File: src/rtl/imem_loader_pkg.sv
// Shared types and constants for the boot-time instruction-memory loader.
package imem_loader_pkg;

   typedef enum logic [2:0] {
      HDR_HI,
      HDR_LO,
      PAYLOAD,
      CSUM,
      RUN,
      ERROR
   } loader_state_t;

   localparam int         BYTES_PER_WORD = 4;
   localparam logic [7:0] CSUM_GOOD      = 8'h00;

endpackage

File: src/rtl/imem_loader_byte_packer.sv
// Packs big-endian payload bytes into 32-bit words; word_valid pulses the cycle
// after the final byte of a word is taken.
module imem_loader_byte_packer
   import imem_loader_pkg::*;
(
   input  logic        clk,
   input  logic        clr_n,
   input  logic        clear,
   input  logic        byte_valid,
   input  logic [7:0]  byte_data,
   output logic        last_byte,
   output logic        word_valid,
   output logic [31:0] word
);

   localparam int IDX_W = $clog2(BYTES_PER_WORD);

   logic [IDX_W-1:0] idx_q, idx_d;
   logic [31:0]      shift_q, shift_d;
   logic             valid_q, valid_d;

   assign last_byte  = (idx_q == IDX_W'(BYTES_PER_WORD - 1));
   assign word_valid = valid_q;
   assign word       = shift_q;

   // The shift register is left alone on clear so a write already on the bus stays intact.
   always_comb begin
      idx_d   = idx_q;
      shift_d = shift_q;
      valid_d = 1'b0;
      if (clear) begin
         idx_d = '0;
      end else if (byte_valid) begin
         shift_d = {shift_q[23:0], byte_data};
         idx_d   = idx_q + IDX_W'(1);
         valid_d = last_byte;
      end
   end

   always_ff @(posedge clk or negedge clr_n) begin
      if (!clr_n) begin
         idx_q   <= '0;
         shift_q <= '0;
         valid_q <= 1'b0;
      end else begin
         idx_q   <= idx_d;
         shift_q <= shift_d;
         valid_q <= valid_d;
      end
   end

endmodule

File: src/rtl/imem_loader.sv
// Boot loader: receives a framed, checksummed byte stream, writes instruction memory,
// then releases the core through cpu_run.
//
// state   | meaning
// HDR_HI  | waiting for word-count high byte (no timeout)
// HDR_LO  | waiting for word-count low byte
// PAYLOAD | streaming N words, four bytes each
// CSUM    | waiting for the checksum byte
// RUN     | frame good, core released, stream ignored
// ERROR   | bad length, checksum or timeout; stream ignored
module imem_loader
   import imem_loader_pkg::*;
#(
   parameter int unsigned ADDR_W  = 8,
   parameter int unsigned TIMEOUT = 1_000_000
) (
   input  logic              clk,
   input  logic              clr_n,
   input  logic [7:0]        rx_data,
   input  logic              rx_valid,
   output logic              rx_ready,
   input  logic              reload,
   output logic              mem_wen,
   output logic [ADDR_W-1:0] mem_addr,
   output logic [31:0]       mem_wdata,
   output logic              cpu_run,
   output logic              load_err,
   output logic [ADDR_W:0]   word_count
);

   localparam int          TMR_W     = (TIMEOUT < 2) ? 1 : $clog2(TIMEOUT + 1);
   localparam logic [16:0] MAX_WORDS = 17'(1 << ADDR_W);

   loader_state_t     state_q, state_d;
   logic [15:0]       n_q, n_d;
   logic [7:0]        sum_q, sum_d;
   logic [ADDR_W:0]   count_q, count_d;
   logic [ADDR_W:0]   count_inc;
   logic [ADDR_W-1:0] addr_q, addr_d;
   logic [TMR_W-1:0]  tmr_q, tmr_d;
   logic              rdy_q, rdy_d;
   logic              run_q, run_d;
   logic              err_q, err_d;

   logic              accept;
   logic              counting;
   logic              timeout_hit;
   logic [7:0]        sum_next;
   logic [15:0]       n_rx;
   logic              last_byte;

   assign rx_ready    = rdy_q & ~reload;
   assign accept      = rx_valid & rx_ready;
   assign sum_next    = sum_q + rx_data;
   assign n_rx        = {n_q[15:8], rx_data};
   assign count_inc   = count_q + (ADDR_W+1)'(1);
   assign counting    = (state_q == HDR_LO) || (state_q == PAYLOAD) || (state_q == CSUM);
   // Down-counter reloads on every accepted byte; expiry is the T-th consecutive idle cycle.
   assign timeout_hit = (TIMEOUT != 0) && counting && !accept && (tmr_q == TMR_W'(1));

   assign mem_addr   = addr_q;
   assign cpu_run    = run_q;
   assign load_err   = err_q;
   assign word_count = count_q;

   imem_loader_byte_packer u_packer (
      .clk        (clk),
      .clr_n      (clr_n),
      .clear      (reload),
      .byte_valid (accept && (state_q == PAYLOAD)),
      .byte_data  (rx_data),
      .last_byte  (last_byte),
      .word_valid (mem_wen),
      .word       (mem_wdata)
   );

   always_comb begin
      state_d = state_q;
      n_d     = n_q;
      sum_d   = sum_q;
      count_d = count_q;
      addr_d  = addr_q;
      tmr_d   = tmr_q;

      if (accept) begin
         sum_d = sum_next;
      end
      if (accept || (state_q == HDR_HI)) begin
         tmr_d = TMR_W'(TIMEOUT);
      end else if (tmr_q != '0) begin
         tmr_d = tmr_q - TMR_W'(1);
      end

      case (state_q)
         HDR_HI: begin
            if (accept) begin
               n_d[15:8] = rx_data;
               state_d   = HDR_LO;
            end
         end
         HDR_LO: begin
            if (accept) begin
               n_d[7:0] = rx_data;
               if ({1'b0, n_rx} > MAX_WORDS) begin
                  state_d = ERROR;
               end else if (n_rx == 16'd0) begin
                  state_d = CSUM;
               end else begin
                  state_d = PAYLOAD;
               end
            end
         end
         PAYLOAD: begin
            if (accept && last_byte) begin
               addr_d  = count_q[ADDR_W-1:0];
               count_d = count_inc;
               if (32'(count_inc) == 32'(n_q)) begin
                  state_d = CSUM;
               end
            end
         end
         CSUM: begin
            if (accept) begin
               state_d = (sum_next == CSUM_GOOD) ? RUN : ERROR;
            end
         end
         default: ;
      endcase

      if (timeout_hit) begin
         state_d = ERROR;
      end

      if (reload) begin
         state_d = HDR_HI;
         n_d     = '0;
         sum_d   = '0;
         count_d = '0;
         tmr_d   = TMR_W'(TIMEOUT);
      end

      rdy_d = (state_d == HDR_HI) || (state_d == HDR_LO) ||
              (state_d == PAYLOAD) || (state_d == CSUM);
      run_d = (state_d == RUN);
      err_d = (state_d == ERROR);
   end

   always_ff @(posedge clk or negedge clr_n) begin
      if (!clr_n) begin
         state_q <= HDR_HI;
         n_q     <= '0;
         sum_q   <= '0;
         count_q <= '0;
         addr_q  <= '0;
         tmr_q   <= TMR_W'(TIMEOUT);
         rdy_q   <= 1'b0;
         run_q   <= 1'b0;
         err_q   <= 1'b0;
      end else begin
         state_q <= state_d;
         n_q     <= n_d;
         sum_q   <= sum_d;
         count_q <= count_d;
         addr_q  <= addr_d;
         tmr_q   <= tmr_d;
         rdy_q   <= rdy_d;
         run_q   <= run_d;
         err_q   <= err_d;
      end
   end

endmodule

File: config.mk
export PLATFORM = asap7
export DESIGN_NAME = imem_loader
export DESIGN_NICKNAME = d
export VERILOG_FILES = /design/src/rtl/imem_loader_pkg.sv /design/src/rtl/imem_loader_byte_packer.sv /design/src/rtl/imem_loader.sv
export SDC_FILE = /design/constraint.sdc
export NUM_CORES = 1
export LEC_CHECK = 0
export BUFFER_PORTS_ARGS = -buffer_cell BUFx4_ASAP7_75t_R
export CAP_MARGIN = 20
export CORE_AREA = 1 1 12.7 12.9
export CORNER = TC
export DETAILED_ROUTE_END_ITERATION = 12
export DIE_AREA = 0 0 13.7 13.9
export PLACE_DENSITY = 0.94
export SETUP_SLACK_MARGIN = 40.0
export SLEW_MARGIN = 20
export SYNTH_ARGS = -nofsm -noshare
export SYNTH_HDL_FRONTEND = slang
export SYNTH_SLANG_ARGS = --single-unit
File: constraint.sdc
# times in ps, capacitances in fF
create_clock -name clk -period 1080 [get_ports clk]
set_clock_uncertainty 15 [all_clocks]
set_input_delay 216 -clock clk [delete_from_list [all_inputs] [get_ports clk]]
set_output_delay 216 -clock clk [all_outputs]
set_load 1 [all_outputs]
## Word level (Yosys, flattened, before mapping)

Index checks and enable logic that the tools add are counted.

- Register bits: 102
- Input bits: 12
- Output and inout port bits: 53
- Logic and storage cells: 87

- Add/sub/neg operators: 4
- $lt $le $gt $ge: 1
- Eq/ne operators: 11
- Muxes and demuxes: 27
- Bitwise logic cells: 3
- Reduce and logical (&&, ||, !) cells: 28

Operator list:

| cell | number |
|---|---|
| $mux 20 | 3 |
| $mux 8 | 5 |
| $mux 9 | 3 |
| $mux 3 | 8 |
| $eq 20x1->1 const B | 1 |
| $reduce_bool 20->1 | 1 |
| $sub 20x1->20 const B | 1 |
| $eq 9x16->1 | 1 |
| $gt 16x9->1 const B | 1 |
| $logic_not 16->1 | 1 |
| $mux 16 | 1 |
| $eq 3x2->1 const B | 4 |
| $pmux 3 s4 | 1 |
| $reduce_bool 2->1 | 6 |
| $reduce_and 2->1 | 5 |
| $add 9x1->9 const B | 1 |
| $add 8x8->8 | 1 |
| $logic_not 8->1 | 1 |
| $eq 3x1->1 const B | 2 |
| $eq 3x3->1 const B | 2 |
| $logic_not 3->1 | 2 |
| $logic_or 1x1->1 | 6 |
| $logic_and 1x1->1 | 4 |
| $mux 1 | 4 |
| 7 further kinds | 9 |

## Longest topological paths before layout

Gate-level depths: netlist of run 1.

- Depth after elaboration: 12
- Depth in mapped cells: 10
- Depth with buffers taken out: 10

## Hierarchy

Synthesis of run 1 repeated with hierarchy kept, for this count alone.

- Cell total of the unflattened synthesis: 580
- Area total of the unflattened synthesis: 83.339 um^2

By module, submodules not included:

| module | times used | cells an instance | area each (um^2) | seq. area each (um^2) |
|---|---|---|---|---|
| imem_loader | 1 | 427 | 60.215 | 25.398 |
| imem_loader_byte_packer | 1 | 153 | 23.124 | 13.268 |

## Worst setup path before layout of run 1

No wires, ideal clock.

- Path kind: input -> register
- From: in rx_data[0]
- To: reg err_q, in the netlist load_err
- Setup time: 8.5 ps
- Arrival: 522.9 ps
- Required time: 1056.5 ps
- Setup slack: 533.6 ps
- Stages: 10
- Buffers on the path: 1
- Path through: BUFx2 AND2x2 FAx1 XNOR2x2 XNOR2x2 OR4x1 OR3x1 AO221x1 OA31x2 OA211x2

- Word-level cells in the longest chain between the ends: 8
- Elaborated cells between the ends (all ways): 13
- Classes of those cells: 1 x add/sub; 1 x order compare; 1 x eq/ne; 8 x mux; 2 x reduce/logical

Ends and longest elaborated chain:

| item | RTL line | text |
|---|---|---|
| start, declared | imem_loader.sv:19 | `input logic [7:0] rx_data,` |
| $add 8x8->8 / $logic_not 16->1 (equally long branches) | imem_loader.sv:54, imem_loader.sv:106 |  |
| $logic_not 8->1 / $mux 1 (equally long branches) | imem_loader.sv:124, imem_loader.sv:106 |  |
| $mux 1 / $mux 3 (equally long branches) | imem_loader.sv:124, imem_loader.sv:104 |  |
| $mux 3 (on tied branches) | imem_loader.sv:123, imem_loader.sv:102 |  |
| $pmux 3 s4 (*) | imem_loader.sv:94 | `case (state_q)` |
| $mux 3 (*) | imem_loader.sv:130 | `if (timeout_hit) begin` |
| $mux 3 (*) | imem_loader.sv:134 | `if (reload) begin` |
| $eq 3x3->1 (*) | imem_loader.sv:145 | `err_d = (state_d == ERROR);` |
| via err_d | imem_loader.sv:43 | `logic err_q, err_d;` |
| end signal, assigned | imem_loader.sv:168 | `err_q <= err_d;` |
| end, declared | imem_loader.sv:43 |  |

Mark *: on every way through the listed nets, which the timed path passes. The rest lies on a longest branch.
A chain may end at the register's enable or synchronous reset.

## Final worst setup path of run 1

- From: in reload
- To: reg err_q, in the netlist load_err

- Word-level cells in the longest chain between the ends: 9
- Elaborated cells between the ends (all ways): 15
- Classes of those cells: 1 x eq/ne; 7 x mux; 3 x bitwise; 4 x reduce/logical

Ends and longest elaborated chain:

| item | RTL line | text |
|---|---|---|
| start, declared | imem_loader.sv:22 | `input logic reload,` |
| $not 1->1 (no source line) | n/a |  |
| $and 1x1->1 | imem_loader.sv:52 | `assign rx_ready = rdy_q & ~reload;` |
| $and 1x1->1 | imem_loader.sv:53 | `assign accept = rx_valid & rx_ready;` |
| $logic_and 1x1->1 / $logic_not 1->1 (equally long branches) | imem_loader.sv:114, imem_loader.sv:59 |  |
| $mux 3 / $logic_and 1x1->1 (equally long branches) | imem_loader.sv:114, imem_loader.sv:59 |  |
| $pmux 3 s4 / $logic_and 1x1->1 (equally long branches) | imem_loader.sv:94, imem_loader.sv:59 |  |
| $mux 3 | imem_loader.sv:130 |  |
| $mux 3 (*) | imem_loader.sv:134 |  |
| $eq 3x3->1 (*) | imem_loader.sv:145 |  |
| via err_d | imem_loader.sv:43 |  |

Marked as above.

==> flow_summary.ini, run 1 <==
[yosys]
ys_seq_area_share_pct = 48.0
avgSynthCellArea_sq_um = 0.146
ys_ff_latch = 102
ys_warn_count = 1
synth_cell_type_count = 39
yosys.area.top_type = DFFASRHQNx1
async_reset_ff_share_pct = 100
synth_cells = 550
synth_area_sq_um = 80.5
synthTopCellsByArea = DFFASRHQNx1 (48%), XNOR2x2 (6.2%), NAND2x1 (6.1%), OA21x2 (5.7%), INVx1 (4.8%)
synth_top_area_share_pct = 48.0
ys.flop_type = DFFASRHQNx1

[clock_network]
numCtsBuffers = 9
postCtsSetupRepairBufs = 0
cts_resized = 0
cts_tree = built
clock_sinks = 102
cts-root-buf = BUFx4
htree_num_levels = 3
hold_buffers = 0
clk_path_buf_depth = 2
clk_pin_slew_ps = 30
insertion_delay_ps = 67

[drt]
routedWlPerCell_um = 1.80
first_pass_iters = 4
via_count = 5384
ant_nets = 0
via_per_inst = 6.76
drc = 0
wl_um = 1440
drtIter0Drc = 153

[layout]
fillers = 636
diodes = 0
instances_no_fill = 797
nets = 719
drive_above_1_share_pct = 31.5
area_delta_synth_final_pct = 17.8
utilization_pct = 70.0

[global_routing]
grt_pass1_vias = 4951
grt_pass1_wl_um = 2400
grt_use_total_pct = 9.42
grt_overflow = 0
grt_max_degree = 103
m2_usage_pct = 20.9
grt-busiest-layer = M2
gr-usage-m4_pct = 2.56
m3_usage_pct = 20.2

[power]
power_frac_clock_pct = 22.1
p_sw_share_pct = 34.0
vdd_drop_max_mv = 1.58
intPower_mw = 0.172
pwr-share-comb_pct = 34.9
seqPwrFrac_pct = 43.0
p_sw_mw = 0.0889
powerDensity_mw_per_mm2 = 2760
total_leakage_power_nw = 69.2

[placement]
gp_congestion = 0.544
dp_hpwl_um = 1050
dp_cells = 779
portBuffers = 64
pre_cts_slack_ps = 393

[setup_path]
cp_max_fo = 59
required_ps = 1113
endpoint_kind = register
startpoint_type = input pin
critical_path_class = input pin to register
crit_arrival_ps = 661

[timing]
grt_setup_unrepaired = no
whs_ps = 42.2
setup_tns_ps = 0
finalCritPeriodShare_pct = 58.1
relSlewSlack_pct = 43.4
fin_crit_ps = 628
setup_ws_ps = 452
maxSlewViolCount = 0
hold_viol_final = 0
tightest_slew_ps = 181
timing.final.setup_violations = 0
fmax_mhz = 1590

[floorplan]
num_io_pins = 65
dieArea_sq_um = 190
initial_core_util_pct = 59.4
die_w_um = 13.7
num_rows = 43
chipHeight_um = 13.9
fp.coreArea_sq_um = 135

[min_path]
min_path_type = register to register

[job]
maxCapViolCount = 0

[status]
status = finished, final reports clean
[placed cells by master (no fill, tap or decap), types with 7 or more instances in the layout]
cell type	synthesis	layout
OAI21x1	9	9
XNOR2x2	31	31
AND2x2	31	31
AO22x1	10	10
AO21x1	29	29
AND3x1	27	27
OR3x1	11	11
BUFx4	0	73
AOI21x1	8	8
OA21x2	45	45
TIEHIx1	1	102
DFFASRHQNx1	102	102
XOR2x2	7	7
AND4x1	12	12
OA211x2	12	12
NAND2x1	56	56
NOR2x1	11	11
INVx1	88	88
[routing by layer]
layer  vias up  routed length (um)  part of all wire (%)
M1        2014                   -                     -
M2        2982                 492                    34
M3         333                 779                    54
M4          55                 125                   8.7
M5           0                  37                   2.6
M6           0                   0                     0
M7           -                   0                     0
[metrics by stage]
| stage | instance area (sq um) | power [mW] |
|---|---|---|
| 2_1_floorplan | 84.9 | 0.176 |
| 3_3_place_gp | 92.3 | 0.203 |
| 3_5_place_dp | 92.3 | 0.205 |
| 4_1_cts | 94.0 | 0.261 |
| 5_1_grt | 94.8 | 0.270 |
| 6_report | 94.8 | 0.261 |
[critical path: stages]
cell and delay, ps:
BUFx4 32, OR2x2 29, OR5x1 46, BUFx3 61
OR3x1 81, INVx3 53, AND3x1 38, AND4x1 33
OR3x2 23, OA211x2 27
[kinds of logic after synthesis]
kind of cell,Yosys count,share of synthesized area (%)
AOI/OAI and AO/OA,127,17.6
xor gates and xnor gates,38,7.57
adders and majority gates,4,0.743
buffers and inverters,112,7.07
DFF,102,48.0
other,1,0.0543
and+or+nand+nor,166,18.9
[synthesized netlist by cell type, types with 2 or more instances]
| master | number |
|---|---|
| INVx1 | 88 |
| OR4x1 | 4 |
| OAI21x1 | 9 |
| AND2x2 | 31 |
| OA211x2 | 12 |
| NAND3x1 | 2 |
| AND5x1 | 3 |
| NAND2x1 | 56 |
| OA31x2 | 2 |
| BUFx2 | 21 |
| OR2x2 | 4 |
| AOI21x1 | 8 |
| OA21x2 | 45 |
| AO32x1 | 2 |
| MAJx2 | 3 |
| AND4x1 | 12 |
| AO21x1 | 29 |
| XOR2x2 | 7 |
| AO22x1 | 10 |
| NOR2x1 | 11 |
| NOR3x1 | 2 |
| AND3x1 | 27 |
| OR3x1 | 11 |
| DFFASRHQNx1 | 102 |
| XNOR2x2 | 31 |
| OR5x1 | 2 |
| AO221x1 | 4 |
[registers in the layout, summed over array words and instances, names as in the netlist]
name / cells
state_q: 3
tmr_q: 20
word_count: 9
u_packer.word: 32
rdy_q: 1
load_err: 1
cpu_run: 1
n_q: 16
u_packer.idx_q: 2
sum_q: 8
mem_addr: 8
u_packer.word_valid: 1
[final cells by class]
| type | count | area, sq um | share of cell area [%] |
|---|---|---|---|
| Clock buffer | 10 | 0.991 | 1.05 |
| Clock inverter | 6 | 0.758 | 0.800 |
| Inverter | 89 | 3.92 | 4.14 |
| Multi-Input combinational cell | 335 | 36.1 | 38.1 |
| Sequential cell | 102 | 38.7 | 40.8 |
| Tap cell | 86 | 2.51 | 2.65 |
| Tie cell | 102 | 4.46 | 4.71 |
| Timing Repair Buffer | 67 | 7.38 | 7.78 |
[power by group through the flow]
stage	sequential [mW]	clock, mW	combinational, mW
finish	0.112	0.0578	0.0912
global placement	0.115	0	0.0880
CTS	0.112	0.0582	0.0905
floorplan	0.113	0	0.0633
detailed placement	0.115	0	0.0899
global route	0.113	0.0616	0.0955
[worst paths after layout]
path / startpoint / slack [ps] / endpoint / cells after the start
setup / recovery: reload / 452 / load_err / 10
hold / removal: mem_addr[5] / 42 / mem_addr[5] / 1
setup reg to reg: state_q[0] / 559 / load_err / 9
hold reg to reg: mem_addr[5] / 42 / mem_addr[5] / 1
max in group asynchronous: clr_n / 794 / n_q[15] / 3
min in group asynchronous: clr_n / 140 / tmr_q[12] / 1
(Power assumes the default switching activity.)
==> run 2, diff against run 1 <==
ABC_AREA = 1   (was not set)
CORE_AREA = 1 1 13.6 13.8   (was 1 1 12.7 12.9)
DIE_AREA = 0 0 14.6 14.8   (was 0 0 13.7 13.9)
PLACE_DENSITY = 0.89   (was 0.94)
clock period = 510 ps   (was 1080 ps; I/O delays follow)
==> flow_summary.ini, run 2 <==
[timing]
timing.final.setup_violations = 0
grt_setup_unrepaired = no
hold_viol_final = 0
setup_ws_ps = 90.7
fin_crit_ps = 419
fmax_mhz = 2380
maxSlewViolCount = 0
relSlewSlack_pct = 33.7
finalCritPeriodShare_pct = 82.2
setup_tns_ps = 0
tightest_slew_ps = 212

[global_routing]
grt_pass1_wl_um = 2390
grt_pass1_vias = 5159
grt_max_degree = 75
grt_use_total_pct = 8.52
grt_overflow = 0

[floorplan]
fp.coreArea_sq_um = 159
die_w_um = 14.6
initial_core_util_pct = 52.4
chipHeight_um = 14.8
dieArea_sq_um = 216
num_io_pins = 65
num_rows = 47

[clock_network]
cts_tree = built
clock_sinks = 102
insertion_delay_ps = 69
cts-root-buf = BUFx4
postCtsSetupRepairBufs = 0
hold_buffers = 0
clk_path_buf_depth = 2
htree_num_levels = 3
clk_pin_slew_ps = 33
numCtsBuffers = 9
cts_resized = 0

[drt]
via_count = 5548
routedWlPerCell_um = 1.68
drtIter0Drc = 106
wl_um = 1450
first_pass_iters = 4
drc = 0
via_per_inst = 6.46
ant_nets = 0

[yosys]
ys_warn_count = 1
ys_seq_area_share_pct = 46.4
synth_cell_type_count = 38
async_reset_ff_share_pct = 100
yosys.area.top_type = DFFASRHQNx1
yosysMostFrequentCell = INVx1
synthTopCellsByArea = DFFASRHQNx1 (46%), NOR2x1 (9.5%), AO21x1 (6.2%), INVx1 (5.9%), AOI21x1 (3.2%)
synth_top_area_share_pct = 46.4
synth_cells = 597
synthTopCellsByCount = INVx1 (112), DFFASRHQNx1 (102), NOR2x1 (90), AO21x1 (59)
ys_ff_latch = 102
synth_area_sq_um = 83.3
avgSynthCellArea_sq_um = 0.139
ys.flop_type = DFFASRHQNx1

[setup_path]
required_ps = 544
crit_arrival_ps = 453
endpoint_kind = register
startpoint_type = register
cpMaxStageDelayCell = DFFASRHQNx1
crit_path_max_incr_delay_ps = 85
critical_path_class = register to register
cp_max_fo = 4
path_buf_inv = 1
crit_path_frequent_cell = NOR2x1
path_cells = INVx1 > FAx1 > NAND3x1 > NOR2x1 > AND2x2 > OAI21x1 > NOR2x1 > NAND2x1 > NOR2x1 > AOI21x1 > OAI21x1 > AOI21x1
path_delay_family = simple AND/OR/NAND/NOR gates

[layout]
largest_register_ffs = 32
drive_above_1_share_pct = 19.7
diodes = 0
layout_commonest_cell = INVx1
fillers = 752
nets = 773
area_delta_synth_final_pct = 17.8
mostFrequentLayoutCells = INVx1 (112), DFFASRHQNx1 (102), TIEHIx1 (102)

[job]
maxCapViolCount = 0

[power]
vdd_drop_max_mv = 2.48
total_leakage_power_nw = 68.4
powerDensity_mw_per_mm2 = 6310

[status]
status = finished, final reports clean

[placement]
pre_cts_slack_ps = 47.3
portBuffers = 64
gp_congestion = 0.550
dp_hpwl_um = 1080

[min_path]
min_path_type = input pin to asynchronous set/reset pin
-- run 2: cell type report --
cell class                      count  area, sq um  area share, %
Multi-Input combinational cell    362         38.0           38.7
Timing Repair Buffer               67         6.85           6.98
Clock buffer                       10         1.09           1.11
Clock inverter                      6         1.11           1.13
Inverter                          116         5.23           5.34
Sequential cell                   102         38.7           39.4
Tie cell                          102         4.46           4.55
Tap cell                           94         2.74           2.79
-- run 2: final timing paths --
check,start,to,slack [ps],cells after the start
min in group clk,n_q[11],n_q[11],41,1
worst max register to register,sum_q[1],state_q[0],91,12
worst min register to register,n_q[11],n_q[11],41,1
max in group asynchronous,clr_n,word_count[7],312,2
worst min-delay path,clr_n,u_packer.word[24],39,1
worst max-delay path,sum_q[1],state_q[0],91,12
-- run 2: power by group --
part / leakage [nW] / internal [mW] / switching [mW] / total, mW
Clock: 2.28 / 0.0480 / 0.0913 / 0.139
Sequential: 17.1 / 0.233 / 0.0303 / 0.264
Combinational: 49.0 / 0.114 / 0.103 / 0.216
Total: 68.4 / 0.395 / 0.224 / 0.619
-- run 2: logic make-up after synthesis --
group	Yosys count	share of synthesized area (%)
adders and majority gates	2	0.403
and+or+nand+nor	192	22.1
buffers and inverters	132	7.95
xor gates and xnor gates	24	4.62
other	1	0.0525
AOI/OAI and AO/OA	144	18.5
DFF	102	46.4
-- run 2: layer usage --
| metal | routed length [um] | vias to the layer above | share of wire [%] | GRT usage [%] |
|---|---|---|---|---|
| M6 | 0 | 2 | 0 | 0 |
| M3 | 741 | 336 | 51 | 18.0 |
| M1 | - | 2139 | - | - |
| M5 | 45 | 2 | 3.1 | 2.46 |
| M4 | 148 | 57 | 10 | 1.99 |
| M2 | 509 | 3012 | 35 | 19.1 |
| M7 | 0 | - | 0 | 0 |
-- run 2: metrics by stage --
stage	instances	hold WS, ps	area, sq um	utilization [%]	power (mW)
after detailed placement	843	42.3	95.9	60.3	0.487
after CTS	859	40.5	98.1	61.7	0.622
final	859	38.9	98.1	61.7	0.619
after global placement	843	41.4	95.9	60.3	0.483
after floorplan	698	39.4	87.7	-	0.412
after global routing	859	37.3	98.1	61.7	0.642
==> run 3, diff against run 2 <==
CORE_AREA = 1 1 12.9 13.1   (was 1 1 13.6 13.8)
DIE_AREA = 0 0 13.9 14.1   (was 0 0 14.6 14.8)
PLACE_DENSITY = 0.94   (was 0.89)
clock period = 400 ps   (was 510 ps; I/O delays follow)
==> flow_summary.ini, run 3 (synthesis results as in run 2) <==
[floorplan]
die_w_um = 13.9
dieArea_sq_um = 196
chipHeight_um = 14.1
num_rows = 44
num_io_pins = 65
initial_core_util_pct = 59.3
fp.coreArea_sq_um = 140

[clock_network]
htree_num_levels = 3
insertion_delay_ps = 69
clk_pin_slew_ps = 32
clock_sinks = 102
clk_path_buf_depth = 2
cts-root-buf = BUFx4
cts_tree = built
numCtsBuffers = 9

[power]
total_leakage_power_nw = 72.4
p_total_mw = 0.799
powerDensity_mw_per_mm2 = 8010
vdd_drop_max_mv = 3.38

[layout]
layout_commonest_cell = INVx1
diodes = 0
utilization_pct = 71.0
stdcell_area_sq_um = 99.8
area_delta_synth_final_pct = 19.8
instances_no_fill = 877
nets = 797
largest_register_ffs = 32
mostFrequentLayoutCells = INVx1 (110), DFFASRHQNx1 (102), TIEHIx1 (102)
drive_above_1_share_pct = 22.6

[drt]
first_pass_iters = 4
drc = 0
via_per_inst = 6.81
routedWlPerCell_um = 1.83
drtIter0Drc = 130
wl_um = 1600
ant_nets = 0
via_count = 5968

[global_routing]
grt_use_total_pct = 10.3
grt_max_degree = 77
grt_pass1_vias = 5541
grt_pass1_wl_um = 2620
grt_overflow = 0

[setup_path]
cpMaxStageDelayCell = DFFASRHQNx1
startpoint_type = register
required_ps = 435
crit_path_max_incr_delay_ps = 68
critical_path_class = register to register
endpoint_kind = register
crit_arrival_ps = 387
path_cells = AND2x2 > NAND2x1 > NOR2x1 > NAND2x1 > INVx1 > AND2x2 > AND3x4 > INVx3 > OA211x2
regToRegSetupSlack_ps = 48
r2r-end = tmr_q[3]
cp-startpoint = tmr_q[1]
ff2ff_path_depth = 9
reg2reg_from = tmr_q[1]
cp_max_fo = 14

[timing]
tightest_slew_ps = 200
finalCritPeriodShare_pct = 87.9
timing.final.setup_violations = 0
fmax_mhz = 2840
maxSlewViolCount = 0
grt_setup_unrepaired = no
hold_viol_final = 0
relSlewSlack_pct = 37.4
whs_ps = 21.4
fin_crit_ps = 352

[status]
status = finished, final reports clean

[job]
maxCapViolCount = 0

[placement]
postPlaceCellArea_sq_um = 96.4
gp_congestion = 0.573
portBuffers = 64
dp_hpwl_um = 1210
dp_cells = 844

[min_path]
min_path_type = input pin to asynchronous set/reset pin
run 3: metrics by stage:
step / setup WS, ps / setup TNS (ps)
after floorplan: 28.2 / 0
after global placement: -12.5 / -22.7
after detailed placement: -19.4 / -36.3
after CTS: 46.2 / 0
after global routing: 38.0 / 0
final: 48.3 / 0
run 3: repair_timing:
action	in CTS	in global routing
endpoints found under the setup margin	19	16
pin swaps	1	4
resized for setup	0	2
gates cloned	0	0
setup buffers	7	10
hold buffers	0	0
run 3: metal layers:
layer / vias up / wire, um / global-route usage (%)
M7: - / 0 / 0
M6: 0 / 0 / 0
M5: 0 / 57 / 3.30
M4: 58 / 173 / 2.17
M3: 442 / 851 / 22.3
M2: 3281 / 519 / 22.5
M1: 2187 / - / -
run 3: final cells by class:
cell class | count | area [sq um]
Clock buffer | 11 | 1.27
Multi-Input combinational cell | 362 | 38.0
Inverter | 116 | 5.28
Tap cell | 88 | 2.57
Fill cell | 602 | 40.7
Timing Repair Buffer | 91 | 9.01
Clock inverter | 5 | 0.510
Sequential cell | 102 | 38.7
Tie cell | 102 | 4.46
run 3: report_power, final:
part | total (mW) | internal [mW] | leakage [nW] | switching [mW]
Sequential | 0.337 | 0.298 | 17.1 | 0.0393
Clock | 0.172 | 0.0655 | 2.19 | 0.107
Combinational | 0.290 | 0.153 | 53.0 | 0.137
Total | 0.799 | 0.517 | 72.4 | 0.282
run 3: worst max-delay path by stage:
stage / endpoint / slack, ps / cells after the start
2_1_floorplan: state_q[0] / 28 / 12
3_3_place_gp: state_q[0] / -13 / 14
3_5_place_dp: state_q[0] / -19 / 14
4_1_cts: state_q[0] / 46 / 12
5_1_grt: state_q[0] / 38 / 13
6_report: tmr_q[3] / 48 / 9
run 3: critical path, delay by kind of cell (launching register included):
kind,cells,cell delay (ps)
compound gates,1,32
simple gates,6,169
flops,1,68
buf+inv,2,44
